===== src/rtl/mem_stage_sram_ctrl.sv =====
// MEM-stage controller: splits each 32-bit load/store into two 16-bit SRAM accesses with wait states.
// Optional: define ADDR_RANGE_CHECK_EN to reject misaligned or out-of-range requests with an addr_err pulse.
module mem_stage_sram_ctrl #(
    parameter logic [31:0] BASE_ADDR   = 32'd1024,
    parameter int          SRAM_ADDR_W = 18,
    parameter int          WAIT_CYCLES = 1
) (
    input  logic                   clk,
    input  logic                   rst,
    input  logic                   wr_en,
    input  logic                   rd_en,
    input  logic [31:0]            address,
    input  logic [31:0]            st_val,
    output logic [31:0]            rd_data,
    output logic                   ready,
    output logic                   addr_err,
    output logic [SRAM_ADDR_W-1:0] sram_addr,
    output logic [15:0]            sram_dq_o,
    input  logic [15:0]            sram_dq_i,
    output logic                   sram_dq_oe,
    output logic                   sram_we_n,
    output logic [1:0]             dbg_state
);

    typedef enum logic [1:0] {
        S_IDLE = 2'd0,
        S_LO   = 2'd1,
        S_HI   = 2'd2,
        S_DONE = 2'd3
    } state_t;

    localparam logic [2:0] LAST_CNT = 3'(WAIT_CYCLES);

    state_t      r_state;
    state_t      w_next;
    logic [2:0]  r_wait_cnt;
    logic        r_is_wr;
    logic [31:0] r_rd_data;
    logic        r_addr_err;
    logic [31:0] w_word;
    logic        w_req;
    logic        w_fault;
    logic        w_last;

    assign w_word = (address - BASE_ADDR) >> 2;
    assign w_req  = rd_en | wr_en;
    assign w_last = (r_wait_cnt == LAST_CNT);

`ifdef ADDR_RANGE_CHECK_EN
    assign w_fault = w_req && ((address[1:0] != 2'b00) || (address < BASE_ADDR) ||
                               (w_word[31:SRAM_ADDR_W-1] != '0));
`else
    logic w_unused_bits;
    assign w_unused_bits = ^{w_word[31:SRAM_ADDR_W-1], address[1:0]};
    assign w_fault       = 1'b0;
`endif

    always_comb begin
        w_next     = r_state;
        ready      = 1'b0;
        sram_addr  = '0;
        sram_dq_o  = '0;
        sram_dq_oe = 1'b0;
        sram_we_n  = 1'b1;
        case (r_state)
            S_IDLE: begin
                ready = ~w_req | w_fault;
                if (w_req && !w_fault) w_next = S_LO;
            end
            S_LO: begin
                sram_addr = {w_word[SRAM_ADDR_W-2:0], 1'b0};
                if (r_is_wr) begin
                    sram_we_n  = 1'b0;
                    sram_dq_oe = 1'b1;
                    sram_dq_o  = st_val[15:0];
                end
                if (w_last) w_next = S_HI;
            end
            S_HI: begin
                sram_addr = {w_word[SRAM_ADDR_W-2:0], 1'b1};
                if (r_is_wr) begin
                    sram_we_n  = 1'b0;
                    sram_dq_oe = 1'b1;
                    sram_dq_o  = st_val[31:16];
                end
                if (w_last) w_next = S_DONE;
            end
            S_DONE: begin
                ready  = 1'b1;
                w_next = S_IDLE;
            end
            default: w_next = S_IDLE;
        endcase
        // While held in reset the pipeline only sees whether a request is pending.
        if (!rst) ready = ~w_req;
    end

    always_ff @(posedge clk or negedge rst) begin
        if (!rst) begin
            r_state    <= S_IDLE;
            r_wait_cnt <= 3'd0;
            r_is_wr    <= 1'b0;
            r_rd_data  <= 32'd0;
            r_addr_err <= 1'b0;
        end else begin
            r_state    <= w_next;
            r_addr_err <= (r_state == S_IDLE) && w_fault;
            if (w_next != r_state) r_wait_cnt <= 3'd0;
            else if (r_state == S_LO || r_state == S_HI) r_wait_cnt <= r_wait_cnt + 3'd1;
            // Write wins when both enables are set, so rd_data is left alone.
            if (r_state == S_IDLE && w_next == S_LO) r_is_wr <= wr_en;
            if (r_state == S_LO && w_last && !r_is_wr) r_rd_data[15:0] <= sram_dq_i;
            if (r_state == S_HI && w_last && !r_is_wr) r_rd_data[31:16] <= sram_dq_i;
        end
    end

    assign rd_data   = r_rd_data;
    assign addr_err  = r_addr_err;
    assign dbg_state = r_state;

endmodule


===== config.mk =====
export PLATFORM = asap7
export DESIGN_NAME = mem_stage_sram_ctrl
export DESIGN_NICKNAME = d
export VERILOG_FILES = /design/src/rtl/mem_stage_sram_ctrl.sv
export SDC_FILE = /design/constraint.sdc
export NUM_CORES = 1
export LEC_CHECK = 0
export BUFFER_PORTS_ARGS = -buffer_cell BUFx2_ASAP7_75t_R
export CORE_MARGIN = 1
export CORE_UTILIZATION = 50
export CORNER = BC
export CTS_CLUSTER_DIAMETER = 20
export DETAILED_ROUTE_END_ITERATION = 10
export PLACE_DENSITY = 0.89
export SETUP_SLACK_MARGIN = 5.0
export SLEW_MARGIN = 20
export SYNTH_ARGS = -nofsm -noshare
export SYNTH_HDL_FRONTEND = slang
export SYNTH_SLANG_ARGS = --single-unit

===== constraint.sdc =====
# times in ps, capacitances in fF
create_clock -name clk -period 310 [get_ports clk]
set_input_delay 31 -clock clk [delete_from_list [all_inputs] [get_ports clk]]
set_output_delay 31 -clock clk [all_outputs]
set_load 1 [all_outputs]

==> flow_summary.yaml, run 1 <==
timing:
  setup_viol: 0
  layout_worst_path_cycle_share_pct: 84.4
  setup_tns_ps: 0
  slew_headroom_pct: 58.7
  rsz0062_at_grt: "no"
  tightest_slew_ps: 132
  drv_slew: 0
  clock_skew_ps: 3.16
  fmax_ghz: 3.82
  fin_crit_ps: 262
  hold_violations: 0
cts:
  cts_setup_buffers: 0
  clock_sinks: 38
  cts_hold_buf: 0
  clkTransAtPathRegs_ps: 22
  cts_tree: "built"
  cts.root.buffer_cell: "BUFx2"
  cts_max_path_buffers: 2
  numCtsBuffers: 5
  clk_latency_ps: 38
  post_cts_resize_count: 0
  cts_max_level: 2
placed_design:
  io_buffer_count: 139
  gp_congestion: 0.569
  place_hpwl_um: 619
  dp_cells: 475
  place_area_sq_um: 46.0
pwr:
  switching_share_pct: 38.0
  p_leak_uw: 0.0232
  switchingPower_uw: 470
  clock_power_share_pct: 9.7
  pwr-share-seq_pct: 32.1
  intPower_uw: 768
  p_per_area_nw_per_um2: 26400
  pwr-share-comb_pct: 58.3
  max-vdd-ir-drop_v: 0.00662
critical_path:
  cp.required_ps: 279
  reg2reg_depth: 5
  rrSetupSlack_ps: 112
  crit_path_end: "sram_addr[8]"
  critPathCaptureType: "output pin"
  cp_max_fo: 18
  path_class: "flop to output pin"
  worst_setup_path_start_kind: "flop"
  critPathLaunch: "dbg_state[0]"
  cp.arrival_ps: 231
  r2r-start: "dbg_state[1]"
  rr_endpoint: "rd_data[10]"
die:
  dieArea_sq_um: 106
  coreArea_sq_um: 66.9
  dieHeight_um: 10.3
  die_x_um: 10.3
  fp-row-count: 30
  num_io_pins: 156
  initial_core_util_pct: 51.7
cells_and_area:
  antennaDiodeCount: 0
  final_common_cell: "BUFx2"
  design_area_sq_um: 46.9
  final_cell_mix: "BUFx2 (145), INVx1 (38), DFFASRHQNx1 (38), TIEHIx1 (38), NAND2x1 (36)"
  drive_gt1_share_pct: 48.7
  fillers: 360
  instances_no_fill: 483
  fin_nets: 506
  areaGrowthSynthToFinish_pct: 35.6
routing:
  drc: 0
  highest_layer: "M5"
  dr_total_vias: 2797
  postRouteAntennaNets: 0
  drt-total-wl_um: 755
  viasPerCell: 5.79
  dr.pass1.iters: 3
  wl_m2_um: 244
  dr_wl_m3_um: 332
  dr.first_iter.drc_count: 64
  wl_per_cell_um: 1.56
  m4_length_um: 117
synthesis:
  netlist_area_sq_um: 34.6
  synth_warnings: 1
  synthCells: 254
  synth-seq-area-share_pct: 41.7
  ys_ff_latch: 38
  synth_cell_type_count: 29
  synth_area_per_cell_sq_um: 0.136
hold_path:
  hold_path_class: "primary input to flop"
global_routing:
  track_usage_pct: 8.71
  grt_pass1_wl_um: 1250
  grt_overflow: 0
  grt_pass1_vias: 2863
  grt_max_degree: 41
status:
  status: "complete, no violations"
flow_run:
  max_cap_violations: 0
==> layout make-up <==
type	count	area, sq um	area share, %
multi-input cells	155	15.9	33.9
flip-flops and latches	38	14.4	30.7
repair buffers	143	10.5	22.4
inverters	40	1.81	3.86
well taps	60	1.75	3.73
tie cells	39	1.71	3.64
clock buffers	8	0.846	1.80
==> cell usage after synthesis <==
| cell | number | share of area, % |
|---|---|---|
| AOI21x1 | 4 | 1.3 |
| XNOR2x1 | 2 | 1.0 |
| AND2x2 | 14 | 3.5 |
| OR5x1 | 2 | 0.67 |
| BUFx4f | 1 | 0.34 |
| NAND2x1 | 36 | 9.1 |
| AO21x1 | 4 | 1.0 |
| NAND2x2 | 1 | 0.42 |
| AOI22x1 | 16 | 6.7 |
| OR3x1 | 5 | 1.3 |
| DFFASRHQNx1 | 38 | 42 |
| INVx1 | 38 | 4.8 |
| OA21x2 | 33 | 9.7 |
| XOR2x2 | 2 | 0.93 |
| OAI21x1 | 4 | 1.3 |
| BUFx2 | 3 | 0.63 |
| BUFx3 | 6 | 1.5 |
| AND3x1 | 2 | 0.51 |
| OR4x1 | 2 | 0.59 |
| BUFx6f | 7 | 3.0 |
| TIELOx1 | 1 | 0.13 |
| AO32x1 | 2 | 0.67 |
| NOR2x1 | 22 | 5.6 |
| INVx3 | 2 | 0.42 |
| BUFx12f | 2 | 1.5 |
| OAI22x1 | 1 | 0.42 |
| OR2x2 | 2 | 0.51 |
| TIEHIx1 | 1 | 0.13 |
| XNOR2x2 | 1 | 0.46 |
==> worst max-delay path, cell delays in order, from the launching register on <==
cell	delay, ps
DFFASRHQNx1	68
INVx3	12
AND2x2	42
OR2x2	35
AND2x2	19
BUFx2	13
==> metal layers <==
| metal | track usage (%) | vias up |
|---|---|---|
| M1 | - | 1096 |
| M2 | 16.4 | 1411 |
| M3 | 15.7 | 219 |
| M4 | 6.44 | 71 |
| M5 | 4.75 | 0 |
| M6 | 0 | 0 |
| M7 | 0 | - |
==> how the worst min path moves through the flow <==
stage                     depth (start not counted)          start            to  slack (ps)
after detailed placement                          3          wr_en       r_is_wr          47
after global placement                            3          wr_en       r_is_wr          47
after CTS                                         3          wr_en       r_is_wr           5
after global routing                              2  sram_dq_i[12]   rd_data[12]           3
final                                             3          wr_en       r_is_wr           5
after floorplan                                   0            rst  dbg_state[0]          14
==> metrics by stage <==
stage	hold WS [ps]	worst slack (ps)	power [uW]	utilization, %
2_1_floorplan	14.1	130	930	-
3_3_place_gp	46.8	92.8	1120	68.8
3_5_place_dp	47.4	91.6	1130	68.8
4_1_cts	4.51	47.3	1240	70.0
5_1_grt	3.16	40.1	1290	70.0
6_report	5.36	48.3	1240	70.0
==> sequential cells by signal (all words and copies together) (netlist names) <==
signal,count
dbg_state,2
r_is_wr,1
r_wait_cnt,3
rd_data,32
==> power groups by stage <==
stage               logic, uW  registers, uW  clock network [uW]
finish                    721            397                 120
global route              758            402                 125
CTS                       728            397                 120
detailed placement        725            403                   0
global placement          716            400                   0
floorplan                 548            381                   0
==> kinds of logic (layout without fill, tap and decap cells) <==
group,Yosys count,in the layout,share of synthesized area (%)
DFF,38,38,41.7
AOI/OAI and AO/OA,64,64,21.3
other,2,39,0.253
xor gates and xnor gates,5,5,2.40
buffers and inverters,59,191,12.2
and+or+nand+nor,86,86,22.2
(Power assumes the default switching activity.)
==> inputs of run 2 (changes only) <==
--- a/config.mk
+++ b/config.mk
@@ -7,11 +7,11 @@
 export LEC_CHECK = 0
 export BUFFER_PORTS_ARGS = -buffer_cell BUFx2_ASAP7_75t_R
 export CORE_MARGIN = 1
-export CORE_UTILIZATION = 50
+export CORE_UTILIZATION = 46
 export CORNER = BC
 export CTS_CLUSTER_DIAMETER = 20
 export DETAILED_ROUTE_END_ITERATION = 10
-export PLACE_DENSITY = 0.89
+export PLACE_DENSITY = 0.83
 export SETUP_SLACK_MARGIN = 5.0
 export SLEW_MARGIN = 20
 export SYNTH_ARGS = -nofsm -noshare
==> constraint.sdc (replaced) <==
# times in ps, capacitances in fF
create_clock -name clk -period 250 [get_ports clk]
set_input_delay 25 -clock clk [delete_from_list [all_inputs] [get_ports clk]]
set_output_delay 25 -clock clk [all_outputs]
set_load 1 [all_outputs]
==> run 2 against run 1 <==
  * First-iteration DRC count up 25%
  * Final cell count up 5.2%
  * Total power up 24%
  * Hold slack better by 2.4 ps
  * Final area up 3.5%
  * Clock power up 6%
  * Die area up 7.0%
  * Utilization down 2.9 points
  * Non-clock buffer count up 23
  * Largest power group unchanged
==> flow_summary.yaml, run 2 (same netlist as run 1, synthesis figures left out) <==
status:
  status: "complete, no violations"
placed_design:
  gp_congestion: 0.559
  io_buffer_count: 139
  place_hpwl_um: 625
critical_path:
  crit_buf_inv: 2
  cpMaxStageDelayCell: "DFFASRHQNx1"
  cp.arrival_ps: 208
  critPathCaptureType: "output pin"
  worst_setup_path_start_kind: "flop"
  cp.required_ps: 225
  path_cells: "AND2x2 -> BUFx3 -> AOI22x1 -> NOR2x1 -> BUFx2"
  crit_family: "flip-flops"
  rrSetupSlack_ps: 45
  path_class: "flop to output pin"
  slowest_delay_ps: 60
  cp_max_fo: 13
cells_and_area:
  fin_nets: 529
  final_common_cell: "BUFx2"
  final_cell_mix: "BUFx2 (161), INVx1 (38), DFFASRHQNx1 (38), TIEHIx1 (38), NAND2x1 (36)"
  antennaDiodeCount: 0
  areaGrowthSynthToFinish_pct: 40.4
  fin_util_pct: 67.1
  largest_register_ffs: 32
  drive_gt1_share_pct: 51.3
global_routing:
  grt_pass1_wl_um: 1290
  grt_overflow: 0
  track_usage_pct: 8.63
  grt_max_degree: 39
  grt_pass1_vias: 3009
routing:
  dr.first_iter.drc_count: 80
  viasPerCell: 5.71
  wl_per_cell_um: 1.56
  drc: 0
  drt-total-wl_um: 790
  dr.pass1.iters: 2
  dr_wl_m3_um: 343
  postRouteAntennaNets: 0
  wl_m2_um: 245
  m4_length_um: 146
  dr_total_vias: 2900
cts:
  cts_max_path_buffers: 2
  clkTransAtPathRegs_ps: 26
  clock_sinks: 38
  cts_tree: "built"
  clk_latency_ps: 39
  post_cts_resize_count: 0
  numCtsBuffers: 5
  cts.root.buffer_cell: "BUFx2"
  cts_max_level: 2
timing:
  drv_slew: 0
  layout_worst_path_cycle_share_pct: 93.3
  setup_tns_ps: 0
  hold_violations: 0
  clock_skew_ps: 2.99
  fmax_ghz: 4.29
  rsz0062_at_grt: "no"
  fin_crit_ps: 233
  tightest_slew_ps: 90.0
  slew_headroom_pct: 71.9
  setup_viol: 0
die:
  num_io_pins: 156
  fp-row-count: 31
  die_x_um: 10.7
  coreArea_sq_um: 72.3
  initial_core_util_pct: 47.8
  dieHeight_um: 10.7
  dieArea_sq_um: 114
pwr:
  pwr-share-seq_pct: 31.4
  max-vdd-ir-drop_v: 0.00663
  pwr-share-comb_pct: 60.3
  switchingPower_uw: 594
  intPower_uw: 944
  p_leak_uw: 0.0243
  clock_power_share_pct: 8.2
  switching_share_pct: 38.6
  p_per_area_nw_per_um2: 31700
hold_path:
  hold_path_class: "primary input to asynchronous set/reset pin"
flow_run:
  max_cap_violations: 0
run 2: cell types whose count changed in the layout (fill, tap and decap cells not counted), sizes merged:
cell,before,now
BUF,151,172
INV,40,42
run 2: final timing paths:
kind,from,to,cells after the start
worst min register to register,rd_data[26],rd_data[26],2
worst min-delay path,rst,rd_data[19],2
min in group clk,wr_en,r_is_wr,4
worst max register to register,dbg_state[1],rd_data[30],5
max in group asynchronous,rst,rd_data[17],2
worst max-delay path,dbg_state[1],sram_dq_o[9],5
run 2: worst register-to-register path: stages, from the launching register on:
cell and delay, ps:
DFFASRHQNx1 60, BUFx3 22, OR5x1 30, BUFx3 33, NAND2x1 31, OA21x2 18
run 2: layout make-up:
class                      count  area, sq um
clock inverter                 2        0.146
inverter                      40         1.81
fill                         427         23.8
sequential                    38         14.4
tap                           62         1.81
multi-input combinational    155         15.9
tie                           39         1.71
clock buffer                   6        0.539
timing repair buffer         166         12.2
run 2: what timing repair did:
| action | CTS | global route |
|---|---|---|
| setup buffers | 1 | 3 |
| hold buffers | 17 | 0 |
| hold endpoints to repair | 33 | 0 |
| pin swaps | 0 | 0 |
| endpoints found under the setup margin | 16 | 25 |
run 2: through the flow:
step	worst slack [ps]	total power [uW]	instances	hold slack [ps]	instance area, sq um
6_report	16.7	1540	508	7.78	48.5
5_1_grt	8.32	1600	508	8.00	48.5
4_1_cts	6.66	1540	505	8.93	48.3
3_5_place_dp	48.5	1400	479	41.6	46.2
3_3_place_gp	49.7	1390	479	40.7	46.2
2_1_floorplan	76.4	1150	291	8.10	36.2
run 2: power groups by stage:
| stage | clock network, uW | logic, uW | registers, uW |
|---|---|---|---|
| 4_1_cts | 128 | 924 | 486 |
| 6_report | 127 | 928 | 483 |
| 3_3_place_gp | 0 | 894 | 496 |
| 2_1_floorplan | 0 | 680 | 473 |
| 5_1_grt | 133 | 977 | 490 |
| 3_5_place_dp | 0 | 904 | 499 |
run 2: routing by layer:
metal | GRT usage (%) | vias up | part of all wire, %
M6 | 0 | 0 | 0
M7 | 0 | - | 0
M2 | 16.0 | 1471 | 31
M5 | 3.98 | 0 | 6.8
M1 | - | 1142 | -
M3 | 15.6 | 225 | 43
M4 | 7.43 | 62 | 18
==> inputs of run 3 (changes only) <==
==> constraint.sdc (replaced) <==
# times in ps, capacitances in fF
create_clock -name clk -period 250 [get_ports clk]
set_input_delay 12.5 -clock clk [delete_from_list [all_inputs] [get_ports clk]]
set_output_delay 12.5 -clock clk [all_outputs]
set_load 1 [all_outputs]
==> run 3 against run 2 <==
  * Via count up 1.6%
  * Fmax increased by 1.3%
  * Flip-flop and latch count stayed put
  * Register-to-register slack worse by 4 ps
  * Critical path depth grew 1
  * Clock skew barely moved
==> flow_summary.yaml, run 3 (same netlist as run 1, synthesis figures left out) <==
timing:
  layout_worst_path_cycle_share_pct: 92.1
  setup_tns_ps: 0
  tightest_slew_ps: 92.3
  setup_viol: 0
  clock_skew_ps: 3.04
  fin_crit_ps: 230
  fmax_ghz: 4.34
  hold_slack_ps: 6.74
  hold_violations: 0
  rsz0062_at_grt: "no"
  drv_slew: 0
  slew_headroom_pct: 71.2
flow_run:
  max_cap_violations: 0
critical_path:
  crit_family: "flip-flops"
  r2r-start: "dbg_state[0]"
  critPathLaunch: "dbg_state[1]"
  worst_setup_path_start_kind: "flop"
  rrSetupSlack_ps: 41
  reg2reg_depth: 6
  cp_max_fo: 18
  cp.arrival_ps: 218
  slowest_delay_ps: 68
  crit_buf_inv: 3
  path_class: "flop to output pin"
  rr_endpoint: "rd_data[3]"
  cpMaxStageDelayCell: "DFFASRHQNx1"
  critPathCaptureType: "output pin"
  path_cells: "INVx3 -> AND2x2 -> BUFx3 -> AOI22x1 -> NOR2x1 -> BUFx2"
  cp.required_ps: 238
routing:
  dr.first_iter.drc_count: 73
  wl_per_cell_um: 1.52
  dr_total_vias: 2946
  postRouteAntennaNets: 0
  drt-total-wl_um: 796
  dr.pass1.iters: 4
  viasPerCell: 5.62
  drc: 0
global_routing:
  grt_pass1_vias: 2898
  grt_pass1_wl_um: 1290
  grt_max_degree: 39
  grt_overflow: 0
  track_usage_pct: 8.69
placed_design:
  io_buffer_count: 139
  gp_congestion: 0.562
  place_hpwl_um: 608
cells_and_area:
  fin_nets: 545
  areaGrowthSynthToFinish_pct: 43.8
  final_common_cell: "BUFx2"
  drive_gt1_share_pct: 53.0
  fillers: 395
  largest_register_ffs: 32
  final_cell_mix: "BUFx2 (180), INVx1 (38), DFFASRHQNx1 (38), TIEHIx1 (38), NAND2x1 (36)"
  final-seq-area_sq_um: 14.4
  antennaDiodeCount: 0
  multi_input_area_sq_um: 15.9
cts:
  numCtsBuffers: 5
  clock_sinks: 38
  cts_max_level: 2
  cts_tree: "built"
  cts_max_path_buffers: 2
  clk_latency_ps: 39
  clkTransAtPathRegs_ps: 26
  cts.root.buffer_cell: "BUFx2"
pwr:
  power_uw: 1550
  p_leak_uw: 0.0249
  max-vdd-ir-drop_v: 0.00741
  p_per_area_nw_per_um2: 31100
die:
  dieArea_sq_um: 114
  fp-row-count: 31
  initial_core_util_pct: 47.8
  coreArea_sq_um: 72.3
  num_io_pins: 156
  die_x_um: 10.7
  dieHeight_um: 10.7
status:
  status: "complete, no violations"
hold_path:
  hold_path_class: "primary input to asynchronous set/reset pin"
[run 3: power breakdown]
part	switching [uW]	internal, uW
Clock	77.6	49.5
Combinational	428	505
Sequential	93.2	392
[run 3: cell type report]
cell class / instances / share of cell area (%)
Inverter: 40 / 3.64
Clock buffer: 6 / 1.09
Multi-Input combinational cell: 155 / 32.0
Sequential cell: 38 / 29.0
Tap cell: 62 / 3.64
Tie cell: 39 / 3.43
Clock inverter: 2 / 0.293
Timing Repair Buffer: 182 / 26.9
[run 3: worst max path at each step]
stage | to | slack [ps] | cells after the start
finish | sram_dq_o[13] | 20 | 6
global route | sram_dq_o[8] | 8 | 6
CTS | sram_addr[17] | 7 | 4
detailed placement | sram_addr[1] | 50 | 5
global placement | sram_addr[1] | 51 | 5
floorplan | rd_data[0] | 80 | 7
[run 3: routing by layer]
layer | routed length [um] | part of all wire [%] | global-route usage [%]
M3 | 349 | 44 | 15.9
M5 | 47 | 5.9 | 3.38
M2 | 257 | 32 | 17.0
M7 | 0 | 0 | 0
M4 | 142 | 18 | 6.96
M6 | 0 | 0 | 0
[run 3: through the flow]
step,cells,area (sq um),utilization [%],setup WS (ps)
finish,524,49.7,68.7,19.7
CTS,524,49.6,68.6,7.30
floorplan,291,36.2,-,79.6
detailed placement,478,46.2,63.8,49.6
global placement,478,46.2,63.8,51.2
global route,524,49.7,68.7,7.51
[run 3: worst reg2reg max path, stage by stage, from the launching register on]
cell	delay (ps)
DFFASRHQNx1	54
BUFx3	21
BUFx3	17
OR5x1	27
BUFx3	35
NAND2x1	25
OA21x2	18
[run 3: repair_timing]
action | 4_1_cts | 5_1_grt
hold endpoints to repair | 43 | 0
gates resized for setup | 0 | 1
endpoints found under the setup margin | 10 | 10
pin swaps | 0 | 0
hold buffers | 36 | 0
setup buffers | 2 | 0
